==> config.mk <==
export PLATFORM = ihp-sg13g2
export DESIGN_NAME = mac_sequencer_flat
export DESIGN_NICKNAME = d
export VERILOG_FILES = /design/src/rtl/nar_pkg.sv /design/src/rtl/mac_sequencer_if.sv /design/src/rtl/fxp_mul_sat.sv /design/src/rtl/mac_sequencer.sv /design/src/flat_wrapper.sv
export SDC_FILE = /design/constraint.sdc
export NUM_CORES = 1
export LEC_CHECK = 0
export ABC_AREA = 1
export BUFFER_PORTS_ARGS = -buffer_cell sg13g2_buf_2
export CORE_ASPECT_RATIO = 1.2
export CORE_MARGIN = 17
export CORE_UTILIZATION = 35
export DETAILED_ROUTE_END_ITERATION = 6
export PLACE_DENSITY_LB_ADDON = 0.3
export SLEW_MARGIN = 30
export SYNTH_ARGS = -nofsm -noshare
export SYNTH_HDL_FRONTEND = slang
export SYNTH_SLANG_ARGS = --single-unit
==> constraint.sdc <==
create_clock -name clk -period 8.1 [get_ports clk]
set_input_delay 0.81 -clock clk [delete_from_list [all_inputs] [get_ports clk]]
set_output_delay 0.81 -clock clk [all_outputs]
set_load 0.02 [all_outputs]
==> src/rtl/nar_pkg.sv <==
// nar_pkg
// Shared constants and types for the NAR-Net neuron datapath.
//   N, Q        : default data width and fractional bits (Q1.Q signed fixed point)
//   NUM_IN      : inputs (and weights) per neuron
//   IDX_W       : width of the weight/input index
//   SAT_MAX/MIN : saturation limits of an N-bit signed value
//   seqState_t  : sequencer states
package nar_pkg;

  localparam int N      = 10;
  localparam int Q      = 9;
  localparam int NUM_IN = 4;
  localparam int IDX_W  = 2;

  localparam logic signed [N-1:0] SAT_MAX = {1'b0, {(N-1){1'b1}}};
  localparam logic signed [N-1:0] SAT_MIN = {1'b1, {(N-1){1'b0}}};

  typedef enum logic [2:0] {
    IDLE,
    CLEAR,
    RUN,
    DRAIN,
    DONE
  } seqState_t;

endpackage

==> src/rtl/mac_sequencer_if.sv <==
// mac_sequencer_if
// Bundles the sequencer's control, activation-stream, weight-write and
// accumulator-side signals.
//   start, x_valid, x_data, w_we, w_addr, w_data : driven by the master
//   x_ready, acc_a, acc_add, acc_clr, busy, done : driven by the sequencer (slave)
interface mac_sequencer_if
  import nar_pkg::*;
#(
  parameter int DATA_W = N,
  parameter int ADDR_W = IDX_W
);

  logic                     start;
  logic                     x_valid;
  logic signed [DATA_W-1:0] x_data;
  logic                     x_ready;
  logic                     w_we;
  logic [ADDR_W-1:0]        w_addr;
  logic signed [DATA_W-1:0] w_data;
  logic signed [DATA_W-1:0] acc_a;
  logic                     acc_add;
  logic                     acc_clr;
  logic                     busy;
  logic                     done;

  modport master (
    output start, x_valid, x_data, w_we, w_addr, w_data,
    input  x_ready, acc_a, acc_add, acc_clr, busy, done
  );

  modport slave (
    input  start, x_valid, x_data, w_we, w_addr, w_data,
    output x_ready, acc_a, acc_add, acc_clr, busy, done
  );

endinterface

==> src/rtl/fxp_mul_sat.sv <==
// fxp_mul_sat
// Combinational signed fixed-point multiply: full 2W-bit product, arithmetic
// shift right by FRAC (floor), then saturate to the W-bit signed range.
//   i_a, i_b : W-bit signed operands
//   o_y      : W-bit signed saturated result
module fxp_mul_sat
  import nar_pkg::*;
#(
  parameter int W    = N,
  parameter int FRAC = Q
) (
  input  logic signed [W-1:0] i_a,
  input  logic signed [W-1:0] i_b,
  output logic signed [W-1:0] o_y
);

  // Saturation limits widened to the product width so the compare is signed.
  localparam logic signed [2*W-1:0] LIM_HI = {{(W+1){1'b0}}, {(W-1){1'b1}}};
  localparam logic signed [2*W-1:0] LIM_LO = {{(W+1){1'b1}}, {(W-1){1'b0}}};

  logic signed [2*W-1:0] w_product;
  logic signed [2*W-1:0] w_shifted;

  assign w_product = i_a * i_b;
  assign w_shifted = w_product >>> FRAC;

  always_comb begin
    o_y = w_shifted[W-1:0];
    if (w_shifted > LIM_HI) begin
      o_y = LIM_HI[W-1:0];
    end else if (w_shifted < LIM_LO) begin
      o_y = LIM_LO[W-1:0];
    end
  end

endmodule

==> src/rtl/mac_sequencer.sv <==
// mac_sequencer
// Feeds a fixed-point accumulator with weight*activation products for one
// neuron. Weights live in a small register file written while idle; a run
// clears the accumulator, accepts NUM_INPUTS activations over valid/ready,
// issues one registered add per accepted activation and pulses done when the
// accumulator output holds the complete dot product.
//   clk, rst : clock and synchronous active-high reset
//   bus      : mac_sequencer_if slave (start, activation stream, weight
//              writes, accumulator operand/add/clear, busy, done)
module mac_sequencer
  import nar_pkg::*;
#(
  parameter int DATA_W     = N,
  parameter int FRAC_W     = Q,
  parameter int NUM_INPUTS = NUM_IN,
  parameter int IDX_WIDTH  = IDX_W
) (
  input logic            clk,
  input logic            rst,
  mac_sequencer_if.slave bus
);

  seqState_t                r_state;
  seqState_t                w_stateNext;
  logic [IDX_WIDTH-1:0]     r_idx;
  logic signed [DATA_W-1:0] r_weights [NUM_INPUTS];
  logic signed [DATA_W-1:0] r_accA;
  logic                     r_accAdd;

  logic                     w_handshake;
  logic                     w_lastIdx;
  logic                     w_addrOk;
  logic signed [DATA_W-1:0] w_product;

  assign w_handshake = bus.x_valid && (r_state == RUN);
  assign w_lastIdx   = (r_idx == IDX_WIDTH'(NUM_INPUTS - 1));

  // Every address is legal when NUM_INPUTS fills the index space; otherwise
  // writes to the unused top addresses are dropped.
  generate
    if (NUM_INPUTS == (1 << IDX_WIDTH)) begin : g_fullAddr
      assign w_addrOk = 1'b1;
    end else begin : g_partAddr
      assign w_addrOk = ({{(32-IDX_WIDTH){1'b0}}, bus.w_addr} < 32'(NUM_INPUTS));
    end
  endgenerate

  fxp_mul_sat #(
    .W    (DATA_W),
    .FRAC (FRAC_W)
  ) u_mul (
    .i_a (bus.x_data),
    .i_b (r_weights[r_idx]),
    .o_y (w_product)
  );

  // Next-state logic: CLEAR, DRAIN and DONE each last exactly one cycle.
  always_comb begin
    w_stateNext = r_state;
    case (r_state)
      IDLE:    if (bus.start) w_stateNext = CLEAR;
      CLEAR:   w_stateNext = RUN;
      RUN:     if (w_handshake && w_lastIdx) w_stateNext = DRAIN;
      DRAIN:   w_stateNext = DONE;
      DONE:    w_stateNext = IDLE;
      default: w_stateNext = IDLE;
    endcase
  end

  // State, index, weight file and the registered accumulator operand.
  always_ff @(posedge clk) begin
    if (rst) begin
      r_state  <= IDLE;
      r_idx    <= '0;
      r_accA   <= '0;
      r_accAdd <= 1'b0;
      for (int i = 0; i < NUM_INPUTS; i++) begin
        r_weights[i] <= '0;
      end
    end else begin
      r_state  <= w_stateNext;
      r_accAdd <= w_handshake;
      if (w_handshake) begin
        r_accA <= w_product;
        r_idx  <= w_lastIdx ? '0 : r_idx + 1'b1;
      end
      if (r_state == CLEAR) begin
        r_idx <= '0;
      end
      // A write in the same cycle as start lands before the first product.
      if ((r_state == IDLE) && bus.w_we && w_addrOk) begin
        r_weights[bus.w_addr] <= bus.w_data;
      end
    end
  end

  assign bus.x_ready = (r_state == RUN);
  assign bus.acc_clr = (r_state == CLEAR);
  assign bus.busy    = (r_state != IDLE);
  assign bus.done    = (r_state == DONE);
  assign bus.acc_a   = r_accA;
  assign bus.acc_add = r_accAdd;

endmodule

==> src/flat_wrapper.sv <==
// flat-port wrapper written by rule: the top's interface ports become plain ports
module mac_sequencer_flat import nar_pkg::*;
#(
  parameter int DATA_W     = N,
  parameter int FRAC_W     = Q,
  parameter int NUM_INPUTS = NUM_IN,
  parameter int IDX_WIDTH  = IDX_W
)
  (clk, rst, bus_start, bus_x_valid, bus_x_data, bus_w_we, bus_w_addr, bus_w_data, bus_x_ready, bus_acc_a, bus_acc_add, bus_acc_clr, bus_busy, bus_done);
  mac_sequencer_if #(.DATA_W(DATA_W)) bus_i ();
  input logic clk;
  input logic rst;
  input wire logic [$bits(bus_i.start)-1:0] bus_start;
  input wire logic [$bits(bus_i.x_valid)-1:0] bus_x_valid;
  input wire logic [$bits(bus_i.x_data)-1:0] bus_x_data;
  input wire logic [$bits(bus_i.w_we)-1:0] bus_w_we;
  input wire logic [$bits(bus_i.w_addr)-1:0] bus_w_addr;
  input wire logic [$bits(bus_i.w_data)-1:0] bus_w_data;
  output wire logic [$bits(bus_i.x_ready)-1:0] bus_x_ready;
  output wire logic [$bits(bus_i.acc_a)-1:0] bus_acc_a;
  output wire logic [$bits(bus_i.acc_add)-1:0] bus_acc_add;
  output wire logic [$bits(bus_i.acc_clr)-1:0] bus_acc_clr;
  output wire logic [$bits(bus_i.busy)-1:0] bus_busy;
  output wire logic [$bits(bus_i.done)-1:0] bus_done;
  assign bus_i.start = bus_start;
  assign bus_i.x_valid = bus_x_valid;
  assign bus_i.x_data = bus_x_data;
  assign bus_i.w_we = bus_w_we;
  assign bus_i.w_addr = bus_w_addr;
  assign bus_i.w_data = bus_w_data;
  assign bus_x_ready = bus_i.x_ready;
  assign bus_acc_a = bus_i.acc_a;
  assign bus_acc_add = bus_i.acc_add;
  assign bus_acc_clr = bus_i.acc_clr;
  assign bus_busy = bus_i.busy;
  assign bus_done = bus_i.done;
  mac_sequencer #(.DATA_W(DATA_W), .FRAC_W(FRAC_W), .NUM_INPUTS(NUM_INPUTS), .IDX_WIDTH(IDX_WIDTH)) u_core (.clk(clk), .rst(rst), .bus(bus_i));
endmodule
==> results of run 1 <==
-- state kept, by name, summed over array words and instances (netlist names), named ones only --
| name | cells |
|---|---|
| u_core.bus.acc_add | 1 |
| u_core.r_weights | 40 |
| u_core.r_idx | 2 |
| u_core.bus.acc_a | 10 |
| u_core.r_state | 3 |
-- worst max-delay path: cells and delay by family, from the launching register on --
kind                      cells  cell delay, ps
and+or+nand+nor              12            1040
DFF                           1             300
buffers and inverters         7            1140
xor gates and xnor gates      8            1350
AOI/OAI and AO/OA             3             370
-- final cells by class --
cell class	count	area, sq um	share of cell area [%]
multi-input cells	951	9080	62.8
flip-flops and latches	58	2840	19.6
clock buffers	17	749	5.18
inverters	123	720	4.98
repair buffers	76	626	4.32
tie cells	58	421	2.91
clock inverters	6	32.7	0.226
-- cells by family (layout without fill, tap and decap cells) --
family,count (synthesis),count (layout)
flops,58,58
xor+xnor,145,145
other cells,1,58
compound gates,170,170
simple gates,636,636
buf+inv,155,222
-- through the flow --
step	hold slack [ps]	total power, uW
finish	280	1050
global route	289	1100
CTS	280	1060
detailed placement	271	645
global placement	275	641
floorplan	252	606
-- layer usage --
| metal | track usage, % | up-vias |
|---|---|---|
| Metal5 | 0 | - |
| Metal4 | 0.288 | 0 |
| Metal3 | 10.0 | 121 |
| Metal1 | - | 3934 |
| Metal2 | 16.1 | 3040 |
-- final timing paths --
path / start / endpoint / slack, ps / cells after the start
hold / removal: u_core.r_state[0] / u_core.r_state[0] / 280 / 1
setup / recovery: flop / u_core.bus.acc_a[2] / 3760 / 30
setup reg to reg: flop / u_core.bus.acc_a[2] / 3760 / 30
hold reg to reg: u_core.r_state[0] / u_core.r_state[0] / 280 / 1
-- synthesized netlist by cell type --
library cell  instances
a21o_1               17
a21oi_1              62
a21oi_2              14
a22oi_1               8
and2_1               28
and3_1                1
buf_1                15
buf_16                3
buf_2                 9
buf_4                 4
buf_8                 1
dfrbpq_1             58
inv_1               112
inv_16                1
inv_2                 9
inv_4                 1
nand2_1             228
nand2_2              46
nand2b_1             21
nand2b_2              3
nand3_1             132
nand3b_1              2
nand4_1               1
nor2_1              119
nor2_2               13
nor2b_1              27
nor2b_2               1
nor3_1                7
nor4_1                2
o21ai_1              69
or2_1                 5
tiehi                 1
xnor2_1              79
xor2_1               66
-- power by group through the flow --
| stage | Clock (uW) | Sequential, uW | Combinational [uW] |
|---|---|---|---|
| finish | 412 | 415 | 226 |
| global route | 433 | 416 | 254 |
| global placement | 0 | 418 | 223 |
| CTS | 419 | 415 | 227 |
| detailed placement | 0 | 418 | 227 |
| floorplan | 0 | 419 | 188 |
==> flow_summary.yaml, run 1 <==
die:
  die_w_um: 210
  fp-row-count: 55
  start_util_pct: 35.8
  nWellTaps: 0
  core_sq_um: 36500
  ios: 42
  die_area_sq_um: 51700
  die_height_um: 246
sta:
  finalSetupViolCount: 0
  layout_setup_ws_ps: 3760
  finalHoldViolations: 0
  fmax_mhz: 230
  drv_slew: 0
  finalSetupTns_ps: 0
  rsz0062_at_grt: "false"
  min_period_over_period_pct: 53.6
  relSlewSlack_pct: 79.7
  timing.final.crit_period_ps: 4340
  drv_fanout: 1
  skew_ps: 11.5
  tightest_slew_ps: 509
routing:
  antenna_left: 0
  highest_layer: "Metal4"
  avgRoutedWirePerCell_um: 19.1
  vias: 7095
  first_pass_iters: 4
  wl_mm: 24.6
  drc: 0
  viasPerCell: 5.50
  wl_metal2_mm: 13.5
  wl_metal3_mm: 10.1
  metal4_length_mm: 1.06
  drt_iter0_markers: 286
cells_and_area:
  final_util_pct: 39.6
  final_common_cell: "nand2_1"
  drive_gt1_share_pct: 11.3
  final_area_sq_um: 14500
  most-common-layout-cells: "228 x nand2_1, 132 x nand3_1, 119 x nor2_1, 118 x inv_1, 79 x xnor2_1"
  stdcell_count: 1289
  fill_cells: 2459
  diodes: 0
  num-nets-final: 1312
  syn_to_final_growth_pct: 10.8
pwr:
  p_sw_share_pct: 24.6
  p_per_area_nw_per_um2: 72.8
  comb_power_share_pct: 21.5
  p_int_uw: 793
  p_clk_share_pct: 39.1
  leakagePower_uw: 1.42
  ir_drop_v: 0.00267
  switchingPower_uw: 259
  p_seq_share_pct: 39.4
clocking:
  insertion_delay_ps: 300
  htree_levels: 4
  cts_tree: "done"
  clockRootBuffer: "buf_8"
  postCtsHoldBufs: 0
  post_cts_resized: 0
  cts_made_buffers: 17
  clock_sinks: 58
  post-cts-setup-buffers: 0
  clk_path_buf_depth: 2
  clk_pin_slew_ps: 30
flow_run:
  cap_violations: 0
yosys:
  synth_xor_area_share_pct: 16.1
  syn_avg_cell_area_sq_um: 11.2
  synth_compound_area_share_pct: 13.0
  synth-simple-area-share_pct: 40.5
  netlist_area_sq_um: 13100
  synth_seq_area_share_pct: 21.8
  syn_inst: 1165
  yosys-top-cells-area: "dfrbpq_1 22%, nand2_1 13%, nand3_1 9.2%"
  yosysWarnings: 1
  synth.distinct_cells: 34
  ys_ff_latch: 58
  synth_top_area_cell: "dfrbpq_1"
  yosys.area.top_type_share_pct: 21.8
  synth_comb_area_leader: "simple AND/OR/NAND/NOR gates"
  synth_mux_area_share_pct: 0
worst_setup_path:
  worstPathMaxFanout: 8
  cpPeakStageDelay_ps: 300
  arrival_ps: 4520
  path_class: "reg -> reg"
  cp_common_cell: "xor2_1"
  cp_slowest_cell: "dfrbpq_1"
  end_kind: "flop"
  startpoint_type: "flop"
  cp.required_ps: 8280
global_routing:
  antenna_found_initial: 0
  grtUsageTotal_pct: 6.42
  grt-ovfl-total: 0
  grt_pass1_vias: 7129
  grt_max_degree: 17
  grt_pass1_wl_mm: 40.1
place:
  globalplace.congestion: 0.512
  place_hpwl_mm: 20.8
  placed_area_sq_um: 13700
  dpl.cell_count: 1266
  io_buffers: 41
  pre_cts_ws_ps: 3780
run_status:
  violations: "fanout limit"
  status: "finished, violations left"
worst_hold_path:
  hp-class: "reg -> reg"
Power figures use the tool's default switching activity.
==> inputs of run 2 (changes only) <==
==> constraint.sdc (replaced) <==
create_clock -name clk -period 4 [get_ports clk]
set_input_delay 0.4 -clock clk [delete_from_list [all_inputs] [get_ports clk]]
set_output_delay 0.4 -clock clk [all_outputs]
set_load 0.02 [all_outputs]
==> run 2 against run 1 <==
The run still ends with fanout limit unresolved; register-to-register slack lost 3300 ps; first-iteration DRC count is 7.3% higher; critical endpoint is now u_core.bus.acc_a[1]; via count up 1.5%; largest cell class unchanged; global-route usage about the same; cell count rose by 2.3%; flip-flop and latch count stayed put; sequential power rose by 100%; combinational power up 110%; largest power group unchanged; die area unchanged; power increased by 100%; clock skew decreased by 2.2 ps; count of clock-buffer cells in the layout is the same.
==> flow_summary.yaml, run 2 (same netlist as run 1, synthesis figures left out) <==
pwr:
  p_sw_share_pct: 24.8
  comb_power_share_pct: 22.0
  ir_drop_v: 0.0123
  p_seq_share_pct: 39.1
  p_int_uw: 1620
  p_clk_share_pct: 38.9
  leakagePower_uw: 1.40
  switchingPower_uw: 533
  p_per_area_nw_per_um2: 145
place:
  placed_area_sq_um: 13800
  pre_cts_ws_ps: 52.7
  globalplace.congestion: 0.481
  place_hpwl_mm: 21.1
  io_buffers: 41
die:
  core_sq_um: 36500
  die_height_um: 246
  start_util_pct: 35.8
  fp-row-count: 55
  die_w_um: 210
  nWellTaps: 0
  ios: 42
  die_area_sq_um: 51700
sta:
  timing.final.crit_period_ps: 3590
  relSlewSlack_pct: 84.7
  tightest_slew_ps: 384
  whs_ps: 272
  drv_slew: 0
  skew_ps: 9.30
  layout_setup_ws_ps: 412
  min_period_over_period_pct: 89.7
  finalSetupViolCount: 0
  drv_fanout: 1
  fmax_mhz: 279
  finalHoldViolations: 0
cells_and_area:
  diodes: 0
  regMostFlops: "u_core.r_weights"
  num-nets-final: 1342
  largest_reg_flops: 40
  syn_to_final_growth_pct: 13.2
  most-common-layout-cells: "225 x nand2_1, 132 x nand3_1, 118 x inv_1, 115 x nor2_1, 79 x xnor2_1"
  drive_gt1_share_pct: 12.7
  final_area_sq_um: 14800
  final_util_pct: 40.5
  final_common_cell: "nand2_1"
routing:
  wl_mm: 24.9
  antenna_left: 0
  first_pass_iters: 4
  avgRoutedWirePerCell_um: 18.9
  viasPerCell: 5.46
  drc: 0
  vias: 7199
  drt_iter0_markers: 307
worst_setup_path:
  worstPathMaxFanout: 8
  cp.required_ps: 4170
  cpPeakStageDelay_ps: 250
  ff2ff_setup_slack_ps: 410
  r2r-end: "u_core.bus.acc_a[1]"
  end_kind: "flop"
  cp_slowest_cell: "dfrbpq_2"
  arrival_ps: 3760
  startpoint_type: "flop"
  path_class: "reg -> reg"
  reg2regPathDepth: 28
  cp_common_cell: "xor2_1"
clocking:
  cts_tree: "done"
  clock_sinks: 58
  htree_levels: 4
  clk_path_buf_depth: 2
  clk_pin_slew_ps: 30
  insertion_delay_ps: 300
  cts_made_buffers: 17
  clockRootBuffer: "buf_8"
global_routing:
  grt_pass1_vias: 7113
  antenna_found_initial: 0
  grtUsageTotal_pct: 6.43
  grt-ovfl-total: 0
  grt_pass1_wl_mm: 40.1
  grt_max_degree: 17
run_status:
  violations: "fanout limit"
  status: "finished, violations left"
worst_hold_path:
  min_from: "u_core.r_state[0]"
  worstHoldPathCells: 1
  hp-class: "reg -> reg"
  worstHoldEndpoint: "u_core.r_state[0]"
flow_run:
  cap_violations: 0
-- run 2: changes by cell type in the layout (fill, tap and decap cells not counted) --
cell,change
buf_2,+7
nor2_2,+4
a21oi_1,-1
a21oi_2,+1
buf_4,+4
buf_1,+18
buf_8,+1
nand2_1,-3
dfrbpq_2,+2
dfrbpq_1,-2
nand2_2,+3
nor2_1,-4
-- run 2: repair_timing --
item / in CTS / in global routing
hold buffers: 0 / 0
endpoints found under the setup margin: 0 / 10
setup buffers: 0 / 22
gates resized for setup: 0 / 18
-- run 2: layout make-up --
type / instances / area (sq um)
inverter: 123 / 720
sequential: 58 / 2840
clock inverter: 6 / 32.7
fill: 2458 / 21700
clock buffer: 17 / 749
tie: 58 / 421
multi-input combinational: 951 / 9110
timing repair buffer: 106 / 902
-- run 2: worst max-delay path by stage --
| stage | end | slack [ps] | start | cells after the start |
|---|---|---|---|---|
| 2_1_floorplan | u_core.bus.acc_a[0] | 810 | flop | 27 |
| 3_5_place_dp | u_core.bus.acc_a[5] | 50 | flop | 29 |
| 5_1_grt | u_core.bus.acc_a[1] | -20 | flop | 27 |
| 4_1_cts | u_core.bus.acc_a[1] | 20 | flop | 29 |
| 3_3_place_gp | u_core.bus.acc_a[1] | 160 | flop | 29 |
| 6_report | u_core.bus.acc_a[1] | 410 | flop | 28 |
-- run 2: metal layers --
layer   GRT usage (%)  vias to the layer above  wire, um
Metal5              0                        -         0
Metal3           9.86                      105      9940
Metal4         0.0424                        0       737
Metal1              -                     4001         -
Metal2           16.6                     3093     14200
-- run 2: power groups by stage --
stage / Clock [uW] / Sequential, uW / Combinational, uW
after global routing: 875 / 842 / 530
final: 837 / 840 / 473
after global placement: 0 / 847 / 455
after floorplan: 0 / 848 / 380
after CTS: 847 / 840 / 463
after detailed placement: 0 / 847 / 462
-- run 2: metrics by stage --
stage               setup TNS (ps)  total power, uW  std cells
floorplan                        0             1230       1222
global placement                 0             1300       1274
detailed placement               0             1310       1274
CTS                              0             2150       1297
global route                  -107             2250       1319
finish                           0             2150       1319
-- run 2: worst max-delay path: cells and delay by family, from the launching register on --
family                 cells  cell delay [ps]
XOR/XNOR                   9             1410
buffers and inverters      4              470
flip-flops                 1              250
AND/OR/NAND/NOR           12              950
AO/OA/AOI/OAI              3              360
==> inputs of run 3 (changes only) <==
--- a/config.mk
+++ b/config.mk
@@ -11,6 +11,7 @@
 export CORE_MARGIN = 17
 export CORE_UTILIZATION = 35
 export DETAILED_ROUTE_END_ITERATION = 6
+export GPL_TIMING_DRIVEN = 0
 export PLACE_DENSITY_LB_ADDON = 0.3
 export SLEW_MARGIN = 30
 export SYNTH_ARGS = -nofsm -noshare
==> run 3 against run 2 <==
The run still ends with fanout limit unresolved; critical path type unchanged; count of clock-buffer cells in the layout unchanged; wire length increased by 10%; die area unchanged; via count up 5.5%; largest power group is now the clock network; worst hold slack lost 5.5 ps; highest routed layer is now Metal5; clock power is 2.4% higher; combinational power grew 13%; largest cell class unchanged; cell count up 5.2%; worst setup slack worse by 100 ps; first-iteration DRC count increased by 6.8%; global-route usage grew 0.45 points; fmax is 2.7% lower.
==> flow_summary.yaml, run 3 (same netlist as run 1, synthesis figures left out) <==
run_status:
  status: "finished, violations left"
  violations: "fanout limit"
sta:
  drv_fanout: 1
  min_period_over_period_pct: 92.2
  relSlewSlack_pct: 85.2
  drv_slew: 0
  finalSetupTns_ps: 0
  finalHoldViolations: 0
  fmax_mhz: 271
  tightest_slew_ps: 371
  skew_ps: 7.04
  timing.final.crit_period_ps: 3690
  finalSetupViolCount: 0
worst_setup_path:
  r2r-end: "u_core.bus.acc_a[0]"
  reg2regPathDepth: 47
  cp_common_cell: "nand2_2"
  path_class: "reg -> reg"
  worstPathMaxFanout: 8
  end_kind: "flop"
  startpoint_type: "flop"
  critPathTopFamily: "simple AND/OR/NAND/NOR gates"
  cpPeakStageDelay_ps: 200
  cp.required_ps: 4170
  cp_slowest_cell: "dfrbpq_2"
  critical_path_depth: 47
  arrival_ps: 3860
  ff2ff_setup_slack_ps: 310
  crit_buf_inv: 10
clocking:
  clk_pin_slew_ps: 30
  cts_made_buffers: 17
  htree_levels: 4
  postCtsHoldBufs: 0
  clock_sinks: 58
  clk_path_buf_depth: 2
  cts_tree: "done"
  insertion_delay_ps: 300
  clockRootBuffer: "buf_8"
routing:
  avgRoutedWirePerCell_um: 19.7
  viasPerCell: 5.47
  drc: 0
  wl_mm: 27.4
  vias: 7595
  first_pass_iters: 5
  drt_iter0_markers: 328
  antenna_left: 0
cells_and_area:
  multi_input_comb_area_sq_um: 9240
  largest_reg_flops: 40
  diodes: 0
  syn_to_final_growth_pct: 20.5
  seqCellArea_sq_um: 2840
  num-nets-final: 1411
  drive_gt1_share_pct: 16.5
  final_common_cell: "nand2_1"
  regMostFlops: "u_core.r_weights"
  fill_cells: 2429
  most-common-layout-cells: "207 x nand2_1, 132 x nand3_1, 115 x inv_1, 107 x nor2_1, 97 x buf_1"
worst_hold_path:
  worstHoldPathCells: 2
  min_from: "rst"
  worstHoldEndpoint: "u_core.bus.acc_add"
  hp-class: "in -> reg"
die:
  fp-row-count: 55
  ios: 42
  core_sq_um: 36500
  die_w_um: 210
  nWellTaps: 0
  die_area_sq_um: 51700
  start_util_pct: 35.8
  die_height_um: 246
global_routing:
  antenna_found_initial: 0
  grt_max_degree: 17
  grt_pass1_wl_mm: 42.2
  grtUsageTotal_pct: 6.89
  grt-ovfl-total: 0
  grt_pass1_vias: 7290
pwr:
  p_per_area_nw_per_um2: 142
  leakagePower_uw: 1.35
  ir_drop_v: 0.00639
  p_total_uw: 2230
place:
  io_buffers: 39
  globalplace.congestion: 0.476
  place_hpwl_mm: 21.5
flow_run:
  cap_violations: 0
-- run 3: changes by cell type in the layout (fill, tap and decap cells not counted), moves of 4 or more --
cell,delta
nand2_1,-18
a21oi_1,-4
buf_4,+4
nor2_2,+8
a21oi_2,+4
buf_8,+10
buf_2,+8
nand2_2,+18
nor2_1,-8
buf_1,+44
-- run 3: power breakdown --
group | switching, uW | total [uW] | internal, uW
clock network | 254 | 857 | 602
logic | 309 | 533 | 224
registers | 10.8 | 838 | 828
-- run 3: repair_timing --
action,CTS,global route
gates resized for setup,20,64
pin swaps,4,72
setup buffers,9,62
cloned,0,0
hold endpoints to repair,0,0
endpoints found under the setup margin,10,10
-- run 3: cell type report --
class	count	share of cell area (%)
multi-input combinational	951	58.7
sequential	58	18.1
timing repair buffer	143	8.27
clock buffer	17	4.76
inverter	123	4.61
buffer	32	2.69
tie	58	2.67
clock inverter	6	0.207
-- run 3: how the worst max path moves through the flow --
stage	from	endpoint	slack [ps]
after floorplan	flop	u_core.bus.acc_a[0]	810
after global placement	flop	u_core.bus.acc_a[1]	360
after detailed placement	flop	u_core.bus.acc_a[0]	-420
after CTS	flop	u_core.bus.acc_a[0]	7
after global routing	flop	u_core.bus.acc_a[0]	-50
final	flop	u_core.bus.acc_a[0]	310
-- run 3: routing by layer --
metal	routed length, um	vias up	part of all wire (%)	global-route usage (%)
Metal5	28	-	0.10	0
Metal4	1690	6	6.2	0.314
Metal3	10600	227	39	10.3
Metal2	15100	3232	55	17.8
Metal1	-	4130	-	-
-- run 3: stage by stage --
stage,cells,worst slack [ps],util [%],hold slack [ps],area [sq um]
after floorplan,1222,813,-,252,13500
after global placement,1261,362,37.9,274,13800
after detailed placement,1294,-423,38.5,281,14100
after CTS,1326,7.42,41.0,244,15000
after global routing,1388,-48.5,43.1,246,15700
final,1388,311,43.1,266,15700
